[config.mk]
export PLATFORM = asap7
export DESIGN_NAME = blocpu_serial_loader
export DESIGN_NICKNAME = d
export VERILOG_FILES = /design/src/rtl/blocpu_serial_loader.sv
export SDC_FILE = /design/constraint.sdc
export NUM_CORES = 1
export LEC_CHECK = 0
export ABC_AREA = 1
export BUFFER_PORTS_ARGS = -buffer_cell BUFx2_ASAP7_75t_R
export CAP_MARGIN = 20
export CORE_MARGIN = 2.5
export CORE_UTILIZATION = 65
export CORNER = BC
export DETAILED_ROUTE_END_ITERATION = 7
export PLACE_DENSITY = 0.86
export SYNTH_ARGS = -nofsm -noshare
export SYNTH_HDL_FRONTEND = slang
export SYNTH_SLANG_ARGS = --single-unit
[constraint.sdc]
# times in ps, capacitances in fF
create_clock -name clk -period 660 [get_ports clk]
set_input_delay 0 -clock clk [delete_from_list [all_inputs] [get_ports clk]]
set_output_delay 0 -clock clk [all_outputs]
set_load 1 [all_outputs]
[src/rtl/blocpu_serial_loader.sv]
// blocpu_serial_loader: UART byte-stream command parser driving the blocpu_core load port and run/reset controls.
module blocpu_serial_loader #(
  parameter int unsigned TIMEOUT_CYCLES = 1000000
) (
  input  logic        clk,
  input  logic        reset,
  input  logic [7:0]  rx_data,
  input  logic        rx_ready,
  output logic [7:0]  tx_data,
  output logic        tx_start,
  input  logic        tx_busy,
  output logic [11:0] instr_data,
  output logic [15:0] instr_addr,
  output logic        instr_write,
  output logic        core_run,
  output logic        core_reset,
  output logic        busy
);
  typedef enum logic [2:0] {IDLE, ADDR_HI, ADDR_LO, COUNT, DATA_HI, DATA_LO, CSUM, REPLY} state_t;
  localparam logic [7:0] ACK = 8'h4B;
  localparam logic [7:0] NAK = 8'h45;
  state_t state, state_n;
  logic [15:0] addr, addr_n, instr_addr_n;
  logic [8:0] cnt, cnt_n;
  logic [7:0] hi, hi_n, sum, sum_n, reply, reply_n, tx_data_n;
  logic [11:0] instr_data_n;
  logic [31:0] tmo, tmo_n;
  logic err, err_n, tx_start_n, instr_write_n, core_run_n, core_reset_n;
  logic in_frame, expired;
  assign in_frame = state != IDLE && state != REPLY;
  assign expired = TIMEOUT_CYCLES != 0 && !rx_ready && tmo + 32'd1 == TIMEOUT_CYCLES;
  assign busy = state != IDLE;
  always_ff @(posedge clk or posedge reset) begin
    if (reset) begin
      state <= IDLE;
      addr <= '0;
      cnt <= '0;
      hi <= '0;
      sum <= '0;
      reply <= '0;
      tmo <= '0;
      err <= 1'b0;
      tx_data <= '0;
      tx_start <= 1'b0;
      instr_data <= '0;
      instr_addr <= '0;
      instr_write <= 1'b0;
      core_run <= 1'b0;
      core_reset <= 1'b0;
    end else begin
      state <= state_n;
      addr <= addr_n;
      cnt <= cnt_n;
      hi <= hi_n;
      sum <= sum_n;
      reply <= reply_n;
      tmo <= tmo_n;
      err <= err_n;
      tx_data <= tx_data_n;
      tx_start <= tx_start_n;
      instr_data <= instr_data_n;
      instr_addr <= instr_addr_n;
      instr_write <= instr_write_n;
      core_run <= core_run_n;
      core_reset <= core_reset_n;
    end
  end
  always_comb begin
    state_n = state;
    addr_n = addr;
    cnt_n = cnt;
    hi_n = hi;
    sum_n = (rx_ready && in_frame) ? sum + rx_data : sum;
    reply_n = reply;
    tmo_n = in_frame ? (rx_ready ? 32'd0 : tmo + 32'd1) : 32'd0;
    err_n = err;
    tx_data_n = tx_data;
    tx_start_n = 1'b0;
    instr_data_n = instr_data;
    instr_addr_n = instr_addr;
    instr_write_n = 1'b0;
    core_run_n = core_run;
    core_reset_n = 1'b0;
    case (state)
      IDLE: if (rx_ready) begin
        if (rx_data == 8'h4C) begin
          core_run_n = 1'b0;
          err_n = 1'b0;
          sum_n = 8'h4C;
          state_n = ADDR_HI;
        end else if (rx_data == 8'h52 || rx_data == 8'h53 || rx_data == 8'h58) begin
          core_run_n = rx_data == 8'h52;
          core_reset_n = rx_data == 8'h58;
          reply_n = ACK;
          state_n = REPLY;
        end
      end
      ADDR_HI: if (rx_ready) begin
        addr_n[15:8] = rx_data;
        state_n = ADDR_LO;
      end
      ADDR_LO: if (rx_ready) begin
        addr_n[7:0] = rx_data;
        state_n = COUNT;
      end
      COUNT: if (rx_ready) begin
        cnt_n = {rx_data == 8'd0, rx_data};
        state_n = DATA_HI;
      end
      DATA_HI: if (rx_ready) begin
        hi_n = rx_data;
        state_n = DATA_LO;
      end
      DATA_LO: if (rx_ready) begin
        // A bad high nibble skips the write but keeps the address stream aligned
        if (hi[7:4] == 4'd0) begin
          instr_data_n = {hi[3:0], rx_data};
          instr_addr_n = addr;
          instr_write_n = 1'b1;
        end else err_n = 1'b1;
        addr_n = addr + 16'd1;
        cnt_n = cnt - 9'd1;
        state_n = cnt == 9'd1 ? CSUM : DATA_HI;
      end
      CSUM: if (rx_ready) begin
        reply_n = (sum_n != 8'd0 || err) ? NAK : ACK;
        state_n = REPLY;
      end
      REPLY: if (!tx_busy) begin
        tx_data_n = reply;
        tx_start_n = 1'b1;
        state_n = IDLE;
      end
      default: state_n = IDLE;
    endcase
    if (in_frame && expired) begin
      reply_n = NAK;
      state_n = REPLY;
    end
  end
endmodule

==> impl_metrics.env, run 1 <==
export IMPL_finalPower_mw=1.34
export IMPL_rsz0062_at_grt="false"
export IMPL_r2r_end="addr[3]$_DFFE_PP0P_"
export IMPL_synthArstFlopShare=1.00
export IMPL_cts_resized=0
export IMPL_hold_ws_ps=3.73
export IMPL_syn2layout_area_growth_pct=16.6
export IMPL_synth_area_um2=110
export IMPL_reg2reg_from="state[2]$_DFFE_PP0P_"
export IMPL_crit_cells=8
export IMPL_rows=47
export IMPL_cp_required_ps=706
export IMPL_vias_per_cell=6.61
export IMPL_diodes=0
export IMPL_cts_tree="done"
export IMPL_reg2reg_depth=8
export IMPL_timing_fmax_mhz=2490
export IMPL_cts_buffers=17
export IMPL_synthFlopType="DFFASRHQNx1"
export IMPL_m4_length_um=274
export IMPL_core_area_um2=164
export IMPL_critPathBufInv=2
export IMPL_io_buffers=49
export IMPL_grt_overflow=0
export IMPL_worstMarginPinSlew_ps=159
export IMPL_cp_slowest_cell="INVx1"
export IMPL_ys_ff_latch=115
export IMPL_rrSetupSlack_ps=258
export IMPL_yosysWarnings=1
export IMPL_fp_dieH_um=18.0
export IMPL_hold_violations=0
export IMPL_grt_start_max_net_pins=74
export IMPL_grt_pass1_wl_um=3440
export IMPL_routabilityCongestion=0.562
export IMPL_wl_m2_um=757
export IMPL_drt_pass1_iter_count=3
export IMPL_cp_end_kind="flip-flop"
export IMPL_first_global_vias=6982
export IMPL_clockBufferDepth=2
export IMPL_drive_above_1_share=0.240
export IMPL_setup_ws_ps=258
export IMPL_path_delay_family="buffers and inverters"
export IMPL_yosysSeqAreaShare=0.397
export IMPL_cp_max_fo=25
export IMPL_cts_htree_levels=4
export IMPL_track_usage=0.0813
export IMPL_route_detailed_drc=0
export IMPL_fin_crit_ps=402
export IMPL_clock_sinks=115
export IMPL_vias=7620
export IMPL_ys_types=39
export IMPL_arrival_ps=448
export IMPL_root_buffer="BUFx4"
export IMPL_postCtsSetupBuffers=0
export IMPL_die_w_um=18.0
export IMPL_max_vdd_ir_drop_mv=3.23
export IMPL_ant_nets=0
export IMPL_clock_skew_ps=6.44
export IMPL_start_util=0.668
export IMPL_endpoint="addr[3]$_DFFE_PP0P_"
export IMPL_clk_latency_ps=64
export IMPL_drv_slew=0
export IMPL_m3_length_um=1080
export IMPL_hp_class="primary input to flip-flop"
export IMPL_fin_crit_sh=0.609
export IMPL_die_area_um2=324
export IMPL_setup_violations=0
export IMPL_clkTransAtPathRegs_ps=12
export IMPL_hold_depth=5
export IMPL_critical_path_max_stage_delay_ps=98
export IMPL_critPathKind="flip-flop to flip-flop"
export IMPL_num_nets_final=1059
export IMPL_syn_avg_cell_area_um2=0.131
export IMPL_totalWireLength_um=2150
export IMPL_crit_path_start="state[2]$_DFFE_PP0P_"
export IMPL_slew_headroom=0.503
export IMPL_wl_per_cell_um=1.87
export IMPL_dpl_worst_slack_ps=271
export IMPL_p_leak_nw=62.6
export IMPL_drv_cap=0
export IMPL_ios=53
export IMPL_finalSetupTns_ps=0
export IMPL_powerDensity_nw_per_um2=10500
export IMPL_crit_chain="INVx1, AND3x1, INVx1, OAI21x1, AO21x1, OA21x2, AO21x1, OA21x2"
export IMPL_status="finished, final reports clean"
export IMPL_post_dp_hpwl_um=1520
export IMPL_synthCells=837
export IMPL_drt_iter0_drc=204
export IMPL_worstSetupStartpointType="flip-flop"
layout by cell type, fill, tap and decap left out, types with 2 or more instances in the layout:
cell type,synthesis,routed
AO22x1,2,2
OR2x2,4,4
NOR3x1,11,11
INVx1,125,124
NOR2x1,143,143
TIEHIx1,1,115
OA22x2,2,2
XNOR2x2,10,10
AOI22x1,7,7
INVx5,0,6
INVx2,2,3
OA21x2,34,34
NAND2x2,11,11
FAx1,2,2
AOI21x1,12,12
NAND2x1,105,105
AND5x1,3,3
DFFASRHQNx1,115,115
AO21x1,70,70
TIELOx1,1,3
XOR2x2,14,14
BUFx2,27,103
INVx3,1,4
AND2x2,18,18
AND3x1,22,22
INVx4,0,3
OAI22x1,2,2
OR4x1,3,3
BUFx10,0,16
NOR2x2,11,11
BUFx3,1,3
XOR2x1,2,2
AND4x1,6,6
OAI21x1,46,46
NAND3x1,10,10
AO31x2,2,2
OR2x4,2,2
power breakdown:
part	internal, mW	switching [mW]
clock network	0.173	0.129
logic	0.280	0.309
registers	0.367	0.0847
total	0.820	0.523
repair_timing:
item / in CTS / in global routing
hold buffers: 52 / 2
setup endpoints to repair: 0 / 0
endpoints found under the hold margin: 97 / 29
layout make-up:
type	count	area [µm²]
timing repair buffer	107	8.09
clock buffer	19	3.78
tie	118	5.16
fill	785	36.4
multi-input combinational	558	57.6
clock inverter	13	1.41
sequential	115	43.6
tap	94	2.74
inverter	128	5.67
routing by layer:
layer | global-route usage | share of wire
M7 | 0 | 0
M6 | 0 | 0
M5 | 0.0163 | 0.020
M4 | 0.0298 | 0.13
M3 | 0.163 | 0.50
M2 | 0.186 | 0.35
flip-flops by register name, summed over array words and instances (netlist names), 3 cells and up:
register    cells
sum             8
instr_data     12
state           3
reply           3
instr_addr     16
tmo            32
hi              8
cnt             9
tx_data         3
addr           16
synthesized netlist by cell type, drive strengths merged, types with 10 or more instances:
cell type  number  area (µm²)
AND2           18        1.57
OAI21          46        5.37
AOI21          12        1.40
NOR2          154        14.1
NAND2         116        10.8
XNOR2          10        1.60
AO21           70        6.12
BUF            34        2.93
XOR2           16        2.60
OA21           34        3.47
NOR3           11        1.76
DFFASRHQN     115        43.6
NAND3          11        1.90
AND3           22        1.92
INV           128        5.66
logic make-up after synthesis:
family / Yosys count / synth area share
buf+inv: 162 / 0.0782
xor+xnor: 26 / 0.0382
fa+ha+maj: 3 / 0.00491
simple gates: 350 / 0.309
compound gates: 179 / 0.172
other cells: 2 / 0.000796
flops: 115 / 0.397
worst min-delay path by stage:
| stage | to | slack [ps] | startpoint |
|---|---|---|---|
| floorplan | cnt[7]$_DFFE_PP0P_ | 2 | rx_data[7] |
| global placement | instr_data[5]$_DFFE_PP0P_ | 18 | rx_data[5] |
| detailed placement | hi[5]$_DFFE_PP0P_ | 19 | rx_data[5] |
| CTS | hi[6]$_DFFE_PP0P_ | 3 | rx_data[6] |
| global route | hi[6]$_DFFE_PP0P_ | 4 | rx_data[6] |
| finish | hi[6]$_DFFE_PP0P_ | 4 | rx_data[6] |
metrics by stage:
step,cells,instance area [µm²],utilization
2_1_floorplan,953,115,-
3_3_place_gp,1065,119,0.721
3_5_place_dp,1065,119,0.721
4_1_cts,1149,128,0.776
5_1_grt,1152,128,0.778
6_report,1152,128,0.778
worst reg2reg max path: cells and delay by family (launching register included):
kind	cells	stage delay, ps
compound gates	5	93
buf+inv	2	150
flops	1	57
simple gates	1	85
Power figures use the tool's default switching activity.
==> run 2, diff against run 1 <==
ABC_AREA = 0   (was 1)
CORE_UTILIZATION = 61   (was 65)
PLACE_DENSITY = 0.82   (was 0.86)
clock period = 380 ps   (was 660 ps; I/O delays follow)
==> impl_metrics.env, run 2 <==
export IMPL_cp_required_ps=426
export IMPL_ys_types=40
export IMPL_ys_top_cells_by_count="DFFASRHQNx1 (115), INVx1 (86), OA21x2 (62), NAND2x1 (50), AO21x1 (45)"
export IMPL_cts_resized=0
export IMPL_ys_ff_latch=115
export IMPL_routabilityCongestion=0.547
export IMPL_hold_depth=5
export IMPL_yosysSeqAreaShare=0.455
export IMPL_dp_cells=905
export IMPL_rsz0062_at_grt="false"
export IMPL_rrSetupSlack_ps=14
export IMPL_track_usage=0.0799
export IMPL_wl_per_cell_um=2.06
export IMPL_io_buffers=49
export IMPL_worstSetupStartpointType="flip-flop"
export IMPL_clockBufferDepth=2
export IMPL_combPwrFrac=0.388
export IMPL_cts_buffers=17
export IMPL_gr_usage_m3=0.169
export IMPL_ant_nets=0
export IMPL_die_area_um2=307
export IMPL_r2r_end="state[1]$_DFFE_PP0P_"
export IMPL_max_vdd_ir_drop_mv=6.67
export IMPL_final_cell_mix="DFFASRHQNx1 (115), TIEHIx1 (115), BUFx2 (94)"
export IMPL_critPathKind="flip-flop to flip-flop"
export IMPL_p_sw_uw=741
export IMPL_core_area_um2=152
export IMPL_clkTransAtPathRegs_ps=11
export IMPL_post_synth_top_count_cell="DFFASRHQNx1"
export IMPL_slew_headroom=0.331
export IMPL_cp_max_fo=11
export IMPL_grt_util_m4=0.0244
export IMPL_clock_sinks=115
export IMPL_grt_start_max_net_pins=57
export IMPL_setup_violations=0
export IMPL_p_int_mw=1.43
export IMPL_synth_area_um2=95.8
export IMPL_drt_iter0_drc=199
export IMPL_synthFlopType="DFFASRHQNx1"
export IMPL_arrival_ps=412
export IMPL_reg2reg_from="tmo[0]$_DFF_PP0_"
export IMPL_seq_area_um2=43.6
export IMPL_synthArstFlopShare=1.00
export IMPL_synth_top_area_frac=0.455
export IMPL_post_dp_hpwl_um=1370
export IMPL_powerDensity_nw_per_um2=19100
export IMPL_m2_usage=0.171
export IMPL_cts_tree="done"
export IMPL_hold_violations=0
export IMPL_holdPathEnd="cnt[4]$_DFFE_PP0P_"
export IMPL_first_global_vias=6489
export IMPL_fin_crit_ps=366
export IMPL_grt_pass1_wl_um=3220
export IMPL_finalSetupTns_ps=0
export IMPL_p_leak_nw=55.8
export IMPL_syn_avg_cell_area_um2=0.141
export IMPL_start_util=0.632
export IMPL_final_cell_count_no_fill=979
export IMPL_swShare=0.341
export IMPL_fin_crit_sh=0.964
export IMPL_hp_start="rx_data[4]"
export IMPL_ios=53
export IMPL_rows=45
export IMPL_largest_reg_flops=32
export IMPL_multi_input_area_um2=45.2
export IMPL_vias=7028
export IMPL_syn2layout_area_growth_pct=18.6
export IMPL_cp_end_kind="flip-flop"
export IMPL_synth_top_cells_by_area="DFFASRHQNx1 (45%), OA21x2 (6.6%), NAND2x1 (4.6%)"
export IMPL_totalWireLength_um=2010
export IMPL_yosysTopAreaCell="DFFASRHQNx1"
export IMPL_pwr_share_clk=0.272
export IMPL_route_detailed_drc=0
export IMPL_drv_slew=0
export IMPL_drive_above_1_share=0.308
export IMPL_drv_cap=0
export IMPL_reg_top3="tmo x32, addr x16, instr_addr x16"
export IMPL_clock_skew_ps=4.20
export IMPL_die_w_um=17.5
export IMPL_fill_cells=661
export IMPL_top_register="tmo"
export IMPL_num_nets_final=890
export IMPL_hp_class="primary input to flip-flop"
export IMPL_root_buffer="BUFx4"
export IMPL_reg2reg_depth=8
export IMPL_vias_per_cell=7.18
export IMPL_drt_pass1_iter_count=4
export IMPL_timing_fmax_mhz=2730
export IMPL_synthCells=681
export IMPL_cts_htree_levels=4
export IMPL_clk_latency_ps=62
export IMPL_fp_dieH_um=17.5
export IMPL_diodes=0
export IMPL_busiest_layer="M2"
export IMPL_grt_overflow=0
export IMPL_yosysWarnings=1
export IMPL_worstMarginPinSlew_ps=214
export IMPL_status="finished, final reports clean"
export IMPL_seqPwrFrac=0.340
run 2: worst max-delay path: stages, from the launching register on:
cell         delay, ps
DFFASRHQNx1         54
OR5x1               40
OR4x1               51
OR5x1               61
OR3x1               34
XNOR2x2             25
AND5x1              30
AND5x1              31
OA211x2             22
run 2: stage by stage:
stage | power, mW | utilization | area (µm²) | setup WS [ps] | hold slack (ps)
global placement | 1.54 | 0.692 | 105 | 27.9 | 25.9
finish | 2.17 | 0.750 | 114 | 13.6 | 2.05
global route | 2.24 | 0.750 | 114 | 7.12 | 0.366
CTS | 2.17 | 0.750 | 114 | 16.2 | 0.458
detailed placement | 1.55 | 0.692 | 105 | 21.7 | 25.9
floorplan | 1.44 | - | 101 | 49.2 | 4.88
run 2: worst max-delay path by stage:
stage / slack [ps] / startpoint / cells past startpoint / endpoint
6_report: 14 / tmo[0]$_DFF_PP0_ / 8 / state[1]$_DFFE_PP0P_
5_1_grt: 7 / tmo[0]$_DFF_PP0_ / 8 / state[1]$_DFFE_PP0P_
4_1_cts: 16 / tmo[0]$_DFF_PP0_ / 8 / state[1]$_DFFE_PP0P_
3_5_place_dp: 22 / tmo[0]$_DFF_PP0_ / 8 / state[1]$_DFFE_PP0P_
3_3_place_gp: 28 / tmo[0]$_DFF_PP0_ / 8 / state[0]$_DFFE_PP0P_
2_1_floorplan: 49 / tmo[0]$_DFF_PP0_ / 10 / state[0]$_DFFE_PP0P_
run 2: power by group through the flow:
stage,sequential [mW],clock (mW),combinational [mW]
finish,0.739,0.592,0.844
global placement,0.740,0,0.797
floorplan,0.719,0,0.717
CTS,0.738,0.595,0.841
detailed placement,0.745,0,0.809
global route,0.748,0.613,0.882
run 2: cell families after synthesis:
family | Yosys count | share of synthesized area
XOR/XNOR | 20 | 0.0338
AND/OR/NAND/NOR | 240 | 0.237
other | 2 | 0.000913
flip-flops | 115 | 0.455
AO/OA/AOI/OAI | 171 | 0.192
adder cells (fa/ha/maj) | 6 | 0.00974
buffers and inverters | 127 | 0.0721
run 2: area by class of cell:
cell class,instances,area share
Multi-Input combinational cell,437,0.398
Sequential cell,115,0.383
Timing Repair Buffer,101,0.0666
Clock buffer,28,0.0475
Tie cell,118,0.0454
Inverter,86,0.0332
Tap cell,90,0.0231
Clock inverter,4,0.00295
run 2: routing by layer:
| metal | vias to the layer above | routed length (µm) | share of wire |
|---|---|---|---|
| M7 | - | 0 | 0 |
| M4 | 55 | 245 | 0.12 |
| M2 | 3848 | 659 | 0.33 |
| M3 | 536 | 1050 | 0.52 |
| M6 | 0 | 0 | 0 |
| M5 | 0 | 58 | 0.029 |
| M1 | 2589 | - | - |
run 2: timing repair:
| action | 4_1_cts | 5_1_grt |
|---|---|---|
| hold endpoints to repair | 113 | 2 |
| setup buffers | 0 | 0 |
| hold buffers | 41 | 1 |
